--- config.mk ---
export PLATFORM = ihp-sg13g2
export DESIGN_NAME = irq_controller
export DESIGN_NICKNAME = d
export VERILOG_FILES = /design/src/rtl/irq_pkg.sv /design/src/rtl/irq_sync_edge.sv /design/src/rtl/irq_controller.sv
export SDC_FILE = /design/constraint.sdc
export NUM_CORES = 1
export LEC_CHECK = 0
export ABC_CLOCK_PERIOD_IN_PS = 1200
export BUFFER_PORTS_ARGS = -buffer_cell sg13g2_buf_2
export CAP_MARGIN = 15
export CORE_MARGIN = 20
export CORE_UTILIZATION = 51
export CTS_CLUSTER_DIAMETER = 100
export DETAILED_ROUTE_END_ITERATION = 10
export GPL_ROUTABILITY_DRIVEN = 0
export PLACE_DENSITY = 0.83
export SYNTH_ARGS = -nofsm -noshare
export SYNTH_HDL_FRONTEND = slang
export SYNTH_SLANG_ARGS = --single-unit
export TNS_END_PERCENT = 30
--- constraint.sdc ---
create_clock -name clk_i -period 1.2 [get_ports clk_i]
set_clock_uncertainty 0.1 [all_clocks]
set_input_delay 0.24 -clock clk_i [delete_from_list [all_inputs] [get_ports clk_i]]
set_output_delay 0.24 -clock clk_i [all_outputs]
set_load 0.02 [all_outputs]
--- src/rtl/irq_pkg.sv ---
// irq_pkg: shared FSM encoding and mcause constants for the interrupt controller
package irq_pkg;
  typedef enum logic [1:0] {IDLE, REQ, SERVICE, RET} irq_state_t;
  localparam int IRQ_MAX = 16;
  localparam int ID_W = $clog2(IRQ_MAX);
  localparam int IRQ_CAUSE_BASE = 16;
  localparam logic [31:0] IRQ_CAUSE_INT = 32'h8000_0000;
endpackage

--- src/rtl/irq_sync_edge.sv ---
// irq_sync_edge: multi-flop synchroniser followed by rising-edge detect for one line
module irq_sync_edge #(
  parameter int SYNC_STAGES = 2
) (
  input  logic clk_i,
  input  logic rst_ni,
  input  logic async_i,
  output logic edge_o
);
  logic [SYNC_STAGES-1:0] r_sync;
  logic                   r_prev;
  always_ff @(posedge clk_i or negedge rst_ni) begin
    if (!rst_ni) begin
      r_sync <= '0;
      r_prev <= 1'b0;
    end else begin
      r_sync <= {r_sync[SYNC_STAGES-2:0], async_i};
      r_prev <= r_sync[SYNC_STAGES-1];
    end
  end
  assign edge_o = r_sync[SYNC_STAGES-1] & ~r_prev;
endmodule

--- src/rtl/irq_controller.sv ---
// irq_controller: sticky edge-pending bits, fixed-priority selection (lowest index wins)
// and a request/service/return sequencer towards the core trap logic.
module irq_controller
  import irq_pkg::*;
#(
  parameter int N_IRQ       = 16,
  parameter int SYNC_STAGES = 2
) (
  input  logic             clk_i,
  input  logic             rst_ni,
  input  logic [N_IRQ-1:0] irq_i,
  input  logic [N_IRQ-1:0] mie_i,
  input  logic             irq_ack_i,
  input  logic             irq_ret_i,
  output logic             irq_o,
  output logic [31:0]      irq_cause_o,
  output logic [N_IRQ-1:0] irq_ret_o,
  output logic [N_IRQ-1:0] irq_pending_o
);
  irq_state_t       r_state;
  logic [ID_W-1:0]  r_id, w_win;
  logic [N_IRQ-1:0] r_pend, w_edge, w_cand, w_id_oh, w_clr;
  logic [31:0]      r_cause;
  for (genvar i = 0; i < N_IRQ; i++) begin : g_line
    irq_sync_edge #(.SYNC_STAGES(SYNC_STAGES)) u_sync (
      .clk_i  (clk_i),
      .rst_ni (rst_ni),
      .async_i(irq_i[i]),
      .edge_o (w_edge[i])
    );
  end
  assign w_cand  = r_pend & mie_i;
  assign w_id_oh = N_IRQ'(1) << r_id;
  assign w_clr   = (r_state == REQ && irq_ack_i) ? w_id_oh : '0;
  always_comb begin
    w_win = '0;
    for (int k = N_IRQ - 1; k >= 0; k--) if (w_cand[k]) w_win = ID_W'(k);
  end
  // a fresh edge is ORed in after the ack clear, so a coincident event survives
  always_ff @(posedge clk_i or negedge rst_ni) begin
    if (!rst_ni) begin
      r_state <= IDLE;
      r_id    <= '0;
      r_pend  <= '0;
      r_cause <= '0;
    end else begin
      r_pend <= (r_pend & ~w_clr) | w_edge;
      case (r_state)
        IDLE: if (|w_cand) begin
          r_id    <= w_win;
          r_cause <= IRQ_CAUSE_INT | 32'(IRQ_CAUSE_BASE + int'(w_win));
          r_state <= REQ;
        end
        REQ: if (irq_ack_i) r_state <= SERVICE;
             else if (~|(mie_i & w_id_oh)) r_state <= IDLE;
        SERVICE: if (irq_ret_i) r_state <= RET;
        default: r_state <= IDLE;
      endcase
    end
  end
  assign irq_o         = r_state == REQ;
  assign irq_ret_o     = r_state == RET ? w_id_oh : '0;
  assign irq_cause_o   = r_cause;
  assign irq_pending_o = r_pend;
endmodule
==> results.md, run 1 <==
- Status: finished, violations left
- Failing checks: max-fanout violations, negative setup slack
- Final setup vio count: 17
- PwrDens: 929 mW/mm2
- CTS H-tree depth: 4
- TritonCTS buffer count: 17
- Starting Density: 0.532
- CP Cell Sequence: buf_8, nand4_1, buf_2, nor2_2, buf_8
- Final HPWL DP: roughly 8700 um
- Dpl cells: 379
- Non-filler cells, final: 436
- R2r startpoint: r_id[0]$_DFFE_PN0P_
- Number of diodes: 0
- Drt wl/cell: 26.4 um
- CP startpoint kind: flip-flop
- Fillers: 400
- Register area share after synthesis: 0.657
- Clock Latency Late Sink: 0.33 ns
- Mean Syn Cell Area: 19.6 um2
- Clock sink total: 71
- Crit path max-delay family: buffers and inverters
- Num rows: 26
- Final setup margin: -0.203 ns
- Simple-Gate Fraction of Synth Area: 0.132
- Chip height: about 140 um
- Count of cell types in the netlist: 30
- Maximum vdd drop: between 8000 and 9000 uV
- Comb pwr share: 0.238
- Post-route setup TNS: -2.68 ns
- Clk pwr share: 0.242
- RSZ-0062 raised after global routing: true
- Xor/xnor share of the synthesized area: 0
- Aggregate global-route resource usage: 0.0776
- Worst Hold Class: input port to async pin
- DR iter-0 viols: 250
- Data arrival, critical path: around 1.1 ns
- Fraction of layout instances using a drive strength above 1: 0.333
- Primary FF master, synth: dfrbpq_1
- Beginning of the critical path: r_id[2]$_DFFE_PN0P_
- Initial antenna violation count: 0
- Worst path required time: 0.86 ns
- Setup Crit Path Kind: flip-flop to output port
- Max-fanout violation count: 1
- Core Area: 0.00995 mm2
- Die width: 142 um
- Tap cell count: 0
- Count of final hold-check violations: 0
- Power, Total: a little under 7 mW
- Ranking of synthesized cells by area: dfrbpq_1, o21ai_1, buf_1
- First-pass GRT wire length: 16900 um
- Critical path buffers and inverters: 3
- Max cap viols: 0
- Main combinational cell family by area after synthesis: simple AND/OR/NAND/NOR gates
- Root buf cell: buf_4
- Peak per-stage delay on the critical path: 0.23 ns
- Largest net degree at the start of global routing: 17
- Synthesized flop and latch total: 71
- Post-synth top area cell: dfrbpq_1
- Crit-path most repeated cell: buf_8
- Actual slew at the worst max-slew pin: 0.231 ns
- Sw Share: 0.232
- Synth Warn #: 1
- Setup crit end kind: output port
- Syn Inst Count: 270
- Die area: 0.0201 mm2
- Nets: 465
- TritonCTS clock tree: built
- Switching power: around 1.6 mW
- Post-synthesis mux area share: 0.0315
- Vias per cell: 5.57
- Post-synthesis compound-gate area fraction: 0.108
- Residual DRC: 0
- Total gr overflow: 0
- Minimum clock period: 1.40 ns
- Maximum clock frequency: 713 MHz
- Slew Viols, Final: 0
- Critical path fanouts, max: 6
- IO Pins: about 100
- Reg power frac: 0.520
- Vias in the first global route: between 2k and 2.5k
- First-pass detailed-route iteration total: 4
- Slowest CP cell: dfrbpq_2
- IO buf count: 74
- Post-synth top area share: 0.657
- Internal Power: about 5.2 mW
- Final worst-path cycle share: 1.17
- Layout area overhead: 39.0%
- Worst slew slack as a fraction of its limit: 0.908
- CTS clk-pin slew, worst paths: 0.03 ns
- Via Count: 2430
- Synthesized area: ~0.0053 mm2
- ANT nets after route: 0
- Post-Route WL: 11500 um
- Leakage: 229 nW
- Max clock buf depth: 2
[state kept, by name, indices dropped and copies added, names as in the netlist]
name                  flops
r_id                      3
irq_cause_o               2
g_line.u_sync.r_sync     32
g_line.u_sync.r_prev     16
irq_pending_o            16
r_state                   2
[cells in the mapped netlist, types with 6 or more instances]
| cell type | number |
|---|---|
| o21ai_1 | 35 |
| nand3_1 | 6 |
| nor2_1 | 18 |
| a22oi_1 | 13 |
| buf_1 | 29 |
| nand2b_1 | 8 |
| and2_1 | 9 |
| dfrbpq_1 | 71 |
| mux2_1 | 6 |
| inv_1 | 19 |
| nand2_1 | 15 |
[per-stage QoR]
step | worst slack [ns] | hold WS [ns] | util | cell area (um2)
floorplan | -0.00653 | 0.0836 | - | 5480
global placement | 0.0000545 | 0.0836 | 0.627 | 6240
detailed placement | -0.0254 | 0.0842 | 0.627 | 6240
CTS | -0.202 | 0.0389 | 0.723 | 7200
global route | -0.266 | 0.0276 | 0.740 | 7360
finish | -0.203 | 0.0452 | 0.740 | 7360
[power groups by stage]
stage | clock, mW | combinational [mW] | sequential (mW)
6_report | 1.65 | 1.63 | 3.56
5_1_grt | 1.77 | 1.72 | 3.58
4_1_cts | 1.68 | 1.49 | 3.55
3_5_place_dp | 0 | 1.20 | 3.55
3_3_place_gp | 0 | 1.17 | 3.54
2_1_floorplan | 0 | 0.720 | 3.58
[logic make-up (layout without fill, tap and decap cells)]
kind of cell | Yosys count | count (layout)
AOI/OAI and AO/OA | 58 | 58
DFF | 71 | 71
muxes | 8 | 8
other | 1 | 26
and+or+nand+nor | 79 | 79
buffers and inverters | 53 | 194
[worst register-to-register path, delay by kind of cell, from the launching register on]
| kind | cells | stage delay (ns) |
|---|---|---|
| and+or+nand+nor | 1 | 0.14 |
| muxes | 1 | 0.19 |
| buffers and inverters | 1 | 0.13 |
| AOI/OAI and AO/OA | 2 | 0.29 |
| DFF | 1 | 0.24 |
[cell usage in the layout (no fill, tap or decap), drive strengths merged, types with 4 or more instances in the layout]
cell type	instances
tielo	26
nand2b	9
mux2	7
nor2	19
a21oi	5
buf	150
nand3	6
a22oi	13
nor2b	7
o21ai	35
nand2	15
and2	9
dlygate4sd3	16
inv	28
dfrbpq	71
nand4	4
[layout make-up]
type	count	area, um2	share of cell area
tie cells	26	189	0.0256
multi-input cells	145	1530	0.208
repair buffers	149	1600	0.218
flip-flops and latches	71	3490	0.474
clock inverters	9	49.0	0.00666
inverters	19	103	0.0140
clock buffers	17	392	0.0532
[worst paths after layout]
kind | to | slack [ns] | depth (start not counted)
setup reg to reg | r_state[0]$_DFFE_PN0P_ | 0 | 5
min in group clk_i | r_state[0]$_DFFE_PN0P_ | 0.05 | 3
max in group asynchronous | g_line[14].u_sync.r_prev$_DFF_PN0_ | 0.59 | 3
hold / removal | g_line[4].u_sync.r_sync[1]$_DFF_PN0_ | 0.05 | 1
hold reg to reg | g_line[14].u_sync.r_sync[1]$_DFF_PN0_ | 0.09 | 0
setup / recovery | irq_ret_o[7] | -0.20 | 5
[per-layer routing]
metal   global-route usage  wire [um]
Metal4             0.00566        808
Metal3               0.104       4440
Metal5                   0          0
Metal2               0.215       6250
[repair_timing]
item,CTS,global route
gates resized for setup,33,18
hold endpoints to repair,16,0
pin swaps,8,10
setup endpoints to repair,17,22
setup buffers,8,7
hold buffers,16,0
No activity file was read; power rests on OpenSTA's default activity.
==> run 2: changes to the inputs <==
- ABC_CLOCK_PERIOD_IN_PS: 1200 -> 1150
- CORE_UTILIZATION: 51 -> 41
- PLACE_DENSITY: 0.83 -> 0.72
- clock period: 1.2 -> 1.15 ns (I/O delays scaled with it)
==> run 2 against run 1 <==
Against the previous run: the flow still finishes with violations (max-fanout violations, negative setup slack); clock power increased by 4%; critical path type unchanged; non-clock buffer count rose by 28; global-route usage down 1.1 points; cell count increased by 6.4%.
==> results.md, run 2 (synthesis results as in run 1) <==
- Fillers: around 620
- Peak per-stage delay on the critical path: approximately 0.22 ns
- IO buf count: 74
- Max cap viols: 0
- Critical path buffers and inverters: 2
- Final setup vio count: 18
- Vias per cell: 5.33
- Worst reg2reg setup slack: -0.09 ns
- Drt wl/cell: 24.7 um
- Crit path max-delay family: simple AND/OR/NAND/NOR gates
- ANT nets after route: 0
- Status: finished, violations left
- Die area: 0.0236 mm2
- Worst hold slack: 0.0861 ns
- Num rows: 29
- Critical path fanouts, max: 6
- CTS H-tree depth: 4
- Leakage: between 300 and 400 nW
- Switching power: 1.66 mW
- Reg2Reg Capture Point: r_state[0]$_DFFE_PN0P_
- Largest net degree at the start of global routing: 17
- Clock Latency Late Sink: about 0.33 ns
- CP startpoint kind: flip-flop
- Fraction of layout instances using a drive strength above 1: 0.321
- Hold Path Origin: irq_ret_i
- Root buf cell: buf_4
- Reg power frac: 0.510
- CP Cell Sequence: buf_8, nor2b_2, nand2b_1, nor2_1, buf_2
- Final HPWL DP: approximately 8900 um
- Most frequent cells in the layout: buf_2, dfrbpq_1, buf_1
- Beginning of the critical path: r_id[0]$_DFFE_PN0P_
- Data arrival, critical path: 1.05 ns
- Worst slew slack as a fraction of its limit: 0.901
- Vias in the first global route: 2578
- DRT Metal2 WL: just under 6000 um
- Max-fanout violation count: 1
- Failing checks: max-fanout violations, negative setup slack
- Hold EP: r_state[0]$_DFFE_PN0P_
- DR iter-0 viols: 160
- Cell depth of the worst setup path: 5
- First-pass detailed-route iteration total: 4
- Via Count: 2473
- Post-route setup TNS: -3.25 ns
- Clock sink total: 71
- Maximum clock frequency: 726 MHz
- Hold Path Cell Cnt: 4
- Commonest non-fill, non-tap cell in the layout: buf_2
- Number of diodes: 0
- First-pass GRT wire length: 17300 um
- Area after DPL: 0.00643 mm2
- Clk pwr share: 0.236
- TritonCTS buffer count: 17
- Minimum clock period: between 1 and 1.5 ns
- Post-Route WL: 11500 um
- Slew Viols, Final: 0
- Core Area: between 0.01 and 0.015 mm2
- Layout area overhead: 43.8%
- Sw Share: 0.230
- TritonCTS clock tree: built
- Actual slew at the worst max-slew pin: 0.247 ns
- Final setup margin: -0.227 ns
- Slowest CP cell: dfrbpq_2
- Metal4 WL post-DR: 620 um
- Die width: 154 um
- Total gr overflow: 0
- Internal Power: around 5.6 mW
- Setup crit end kind: output port
- Initial antenna violation count: 0
- Setup Crit Path Kind: flip-flop to output port
- Tap cell count: 0
- Aggregate global-route resource usage: 0.0667
- Largest register FFs: 32
- Worst path required time: ~0.82 ns
- Metal3 wire len: 4920 um
- Count of final hold-check violations: 0
- Worst Reg-to-Reg Cells: 7
- Chip height: 154 um
- R2r startpoint: r_id[2]$_DFFE_PN0P_
- Worst Hold Class: input port to flip-flop
- Maximum vdd drop: about 11000 uV
- Starting Density: 0.427
- Comb pwr share: 0.254
- Final Cell Area: roughly 0.0076 mm2
- Final worst-path cycle share: 1.20
- Max clock buf depth: 2
- Nets: a little under 500
- Residual DRC: 0
- RSZ-0062 raised after global routing: true
- CTS clk-pin slew, worst paths: 0.03 ns
- IO Pins: 101
- Largest reg by FF count: g_line.u_sync.r_sync
- PwrDens: 951 mW/mm2
- DP Worst Slack: -0.0338 ns
[run 2: cell types whose count changed in the layout (fill, tap and decap cells not counted), sizes merged]
cell,previous run,this run
dlygate4sd3,16,18
buf,150,176
[run 2: worst min-delay path: cells and delay by family]
family                 cells  cell delay, ns
AOI/OAI and AO/OA          1            0.08
buffers and inverters      1            0.06
and+or+nand+nor            2            0.11
[run 2: what timing repair did]
action,4_1_cts,5_1_grt
hold endpoints to repair,17,1
endpoints found under the setup margin,22,34
resized for setup,29,20
hold buffers,17,1
pin swaps,13,8
setup buffers,13,7
[run 2: worst max-delay path by stage]
stage	end
final	irq_ret_o[1]
after CTS	irq_ret_o[1]
after detailed placement	r_state[0]$_DFFE_PN0P_
after global placement	r_state[0]$_DFFE_PN0P_
after floorplan	irq_ret_o[13]
after global routing	irq_ret_o[7]
[run 2: layout make-up]
cell class | instances | area (um2) | share of cell area
clock buffers | 17 | 392 | 0.0515
flip-flops and latches | 71 | 3490 | 0.458
multi-input cells | 145 | 1520 | 0.199
inverters | 19 | 103 | 0.0136
tie cells | 26 | 189 | 0.0248
repair buffers | 177 | 1870 | 0.246
clock inverters | 9 | 49.0 | 0.00643
[run 2: routing by layer]
metal,vias up,GRT usage,share of wire
Metal5,-,0,0.00079
Metal4,2,0.00447,0.054
Metal3,89,0.104,0.43
Metal2,1073,0.166,0.52
Metal1,1309,-,-
[run 2: metrics by stage]
step | instances | utilization | power, mW
final | 464 | 0.613 | 7.24
after global routing | 464 | 0.613 | 7.52
after CTS | 456 | 0.597 | 7.06
after detailed placement | 400 | 0.518 | 5.06
after global placement | 400 | 0.518 | 5.03
after floorplan | 295 | - | 4.54
[run 2: power by group through the flow]
| stage | combinational, mW | sequential, mW | clock [mW] |
|---|---|---|---|
| floorplan | 0.801 | 3.74 | 0 |
| global placement | 1.32 | 3.71 | 0 |
| detailed placement | 1.35 | 3.71 | 0 |
| CTS | 1.63 | 3.68 | 1.75 |
| global route | 1.97 | 3.71 | 1.85 |
| finish | 1.84 | 3.69 | 1.71 |
==> run 3: changes to the inputs <==
- ABC_AREA: unset -> 1
- MAX_ROUTING_LAYER: unset -> Metal4
==> run 3 against run 2 <==
Against the previous run: the flow still finishes with violations (max-fanout violations, negative setup slack); wire length grew 2.1%; synthesized area increased by 3.5%; combinational power decreased by 17%; synthesized cell count rose by 11%; die area increased by 2.6%; non-clock buffer count shrank 12; power shrank 4.1%; worst setup slack worse by 0.083 ns; largest cell class unchanged; highest routed layer is now Metal4.
==> results.md, run 3 <==
- Max-fanout violation count: 1
- Area after DPL: 0.00646 mm2
- Synthesized area: 0.00548 mm2
- Count of cell types in the netlist: 26
- Crit path max-delay family: buffers and inverters
- Switching power: 1.68 mW
- Minimum clock period: 1.46 ns
- First-pass GRT wire length: 17400 um
- Drt wl/cell: 24.2 um
- Syn Inst Count: 299
- Worst path required time: 0.82 ns
- Clk pwr share: 0.248
- Maximum vdd drop: about 14000 uV
- Setup crit end kind: output port
- IO buf count: between 70 and 80
- Simple-Gate Fraction of Synth Area: 0.196
- Residual DRC: 0
- Final HPWL DP: 9180 um
- Reg power frac: 0.531
- Failing checks: max-fanout violations, negative setup slack
- Chip height: around 160 um
- TritonCTS buffer count: 17
- Final setup vio count: 19
- Setup Crit Path Kind: flip-flop to output port
- CTS H-tree depth: 4
- Util after Layout: 0.602
- Primary FF master, synth: dfrbpq_1
- Max clock buf depth: 2
- Main combinational cell family by area after synthesis: simple AND/OR/NAND/NOR gates
- PwrDens: 914 mW/mm2
- Die width: 156 um
- Slowest CP cell: dfrbpq_2
- Top cells by count, synth: dfrbpq_1, o21ai_1, nand2_2
- Worst Hold Class: input port to async pin
- Count of final hold-check violations: 0
- Total gr overflow: 0
- Slew Viols, Final: 0
- Nets: 513
- Synthesized flop and latch total: 71
- Root buf cell: buf_4
- Peak per-stage delay on the critical path: between 0.2 and 0.25 ns
- Post-Route WL: 11700 um
- Data arrival, critical path: 1.13 ns
- Final worst-path cycle share: 1.27
- Register area share after synthesis: 0.634
- DR iter-0 viols: 115
- Number of diodes: 0
- Aggregate global-route resource usage: 0.0929
- Largest net degree at the start of global routing: 17
- Register area: 0.00349 mm2
- Layout area overhead: 38.7%
- Post-synth top area cell: dfrbpq_1
- Synth Warn #: 1
- Tap cell count: 0
- First-pass detailed-route iteration total: 4
- Commonest non-fill, non-tap cell in the layout: buf_2
- DP Worst Slack: -0.0737 ns
- Sw Share: 0.242
- Die area: 0.0242 mm2
- Leakage: 372 nW
- Post-synth top area share: 0.634
- Post-synthesis mux area share: 0
- Worst slew slack as a fraction of its limit: 0.922
- Starting Density: 0.434
- Mean Syn Cell Area: between 15 and 20 um2
- Fraction of layout instances using a drive strength above 1: 0.376
- Internal Power: approximately 5.3 mW
- Ranking of synthesized cells by area: dfrbpq_1, o21ai_1, nand2_2
- RSZ-0062 raised after global routing: true
- CP Cell Sequence: buf_1, nand4_1, buf_2, nor2_2, buf_8
- Via Count: 2453
- CTS clk-pin slew, worst paths: roughly 0.030 ns
- CP startpoint kind: flip-flop
- Max cap viols: 0
- Core Area: 0.0126 mm2
- Num rows: 29
- Largest register FFs: 32
- Status: finished, violations left
- Comb pwr share: 0.221
- Final Cell Area: 0.00760 mm2
- Critical path fanouts, max: 7
- Largest reg by FF count: g_line.u_sync.r_sync
- Actual slew at the worst max-slew pin: a little under 0.2 ns
- ANT nets after route: 0
- Multi-input logic area: 0.00155 mm2
- Most common cell in the netlist: dfrbpq_1
- TritonCTS clock tree: built
- Fillers: 662
- Vias per cell: just over 5
- Vias in the first global route: 2551
- Initial antenna violation count: 0
- Post-synthesis compound-gate area fraction: 0.0761
- Most frequent cells in the layout: buf_2, dfrbpq_1, buf_1
- Maximum clock frequency: about 700 MHz
- IO Pins: 101
- Final setup margin: -0.311 ns
- Xor/xnor share of the synthesized area: 0
- Critical path buffers and inverters: 3
- Clock sink total: 71
- Clock Latency Late Sink: 0.34 ns
==> run 3: cell count changes in the layout (fill, tap and decap cells not counted), moves of 5 or more <==
cell / change
nand2_2: +31
inv_2: +5
mux2_1: -6
buf_1: -7
a22oi_1: -10
buf_8: -5
nand2_1: +9
inv_1: +9
and2_1: -8
==> run 3: final timing paths <==
check                                                           start                                     to  slack (ns)  cells past startpoint
worst max-delay path                              r_id[1]$_DFFE_PN0P_                           irq_ret_o[2]       -0.31                      5
worst min-delay path                                           rst_ni   g_line[9].u_sync.r_sync[0]$_DFF_PN0_        0.06                      1
worst max register to register                    r_id[1]$_DFFE_PN0P_            irq_pending_o[13]$_DFF_PN0_       -0.27                     13
worst min register to register  g_line[14].u_sync.r_sync[0]$_DFF_PN0_  g_line[14].u_sync.r_sync[1]$_DFF_PN0_        0.09                      0
max in group asynchronous                                      rst_ni            irq_pending_o[10]$_DFF_PN0_        0.57                      3
min in group clk_i                                          irq_ret_i                 r_state[0]$_DFFE_PN0P_        0.06                      4
==> run 3: area by class of cell <==
type,instances,area share
Clock buffer,17,0.0515
Clock inverter,9,0.00644
Inverter,37,0.0315
Multi-Input combinational cell,159,0.204
Sequential cell,71,0.459
Tie cell,26,0.0248
Timing Repair Buffer,165,0.222
==> run 3: cells by family (layout without fill, tap and decap cells) <==
logic type      Yosys count  after routing
simple gates            114            114
compound gates           45             45
other cells               1             26
flops                    71             71
buf+inv                  68            228
==> run 3: timing repair <==
action,CTS,global route
pin swaps,11,8
endpoints found under the hold margin,17,0
setup endpoints to repair,22,33
hold buffers,17,0
resized for setup,26,20
setup buffers,19,8
==> run 3: per-stage QoR <==
step | cells | total power [mW] | hold WS, ns | TNS (ns)
2_1_floorplan | 324 | 4.47 | 0.0836 | 0
4_1_cts | 476 | 6.83 | 0.0455 | -4.81
5_1_grt | 484 | 7.23 | 0.0307 | -6.88
3_3_place_gp | 414 | 4.89 | 0.0844 | -0.0961
6_report | 484 | 6.95 | 0.0586 | -4.95
3_5_place_dp | 414 | 4.94 | 0.0842 | -0.157
==> run 3: per-layer routing <==
| layer | up-vias | wire length (um) | global-route usage | share of wire |
|---|---|---|---|---|
| Metal4 | 0 | 347 | 0.000953 | 0.030 |
| Metal1 | 1331 | - | - | - |
| Metal5 | - | 0 | - | 0 |
| Metal3 | 63 | 4630 | 0.0964 | 0.40 |
| Metal2 | 1059 | 6720 | 0.180 | 0.57 |
==> run 3: power groups by stage <==
stage / sequential (mW) / combinational, mW / clock (mW)
after floorplan: 3.73 / 0.740 / 0
after global placement: 3.67 / 1.23 / 0
after detailed placement: 3.68 / 1.26 / 0
after CTS: 3.68 / 1.39 / 1.77
after global routing: 3.71 / 1.66 / 1.87
final: 3.69 / 1.53 / 1.72
==> run 3: worst reg2reg max path, delay by kind of cell (launching register included) <==
kind            cells  stage delay [ns]
simple gates        2             0.28
flops               1             0.23
compound gates      2             0.14
buf+inv             9             0.56
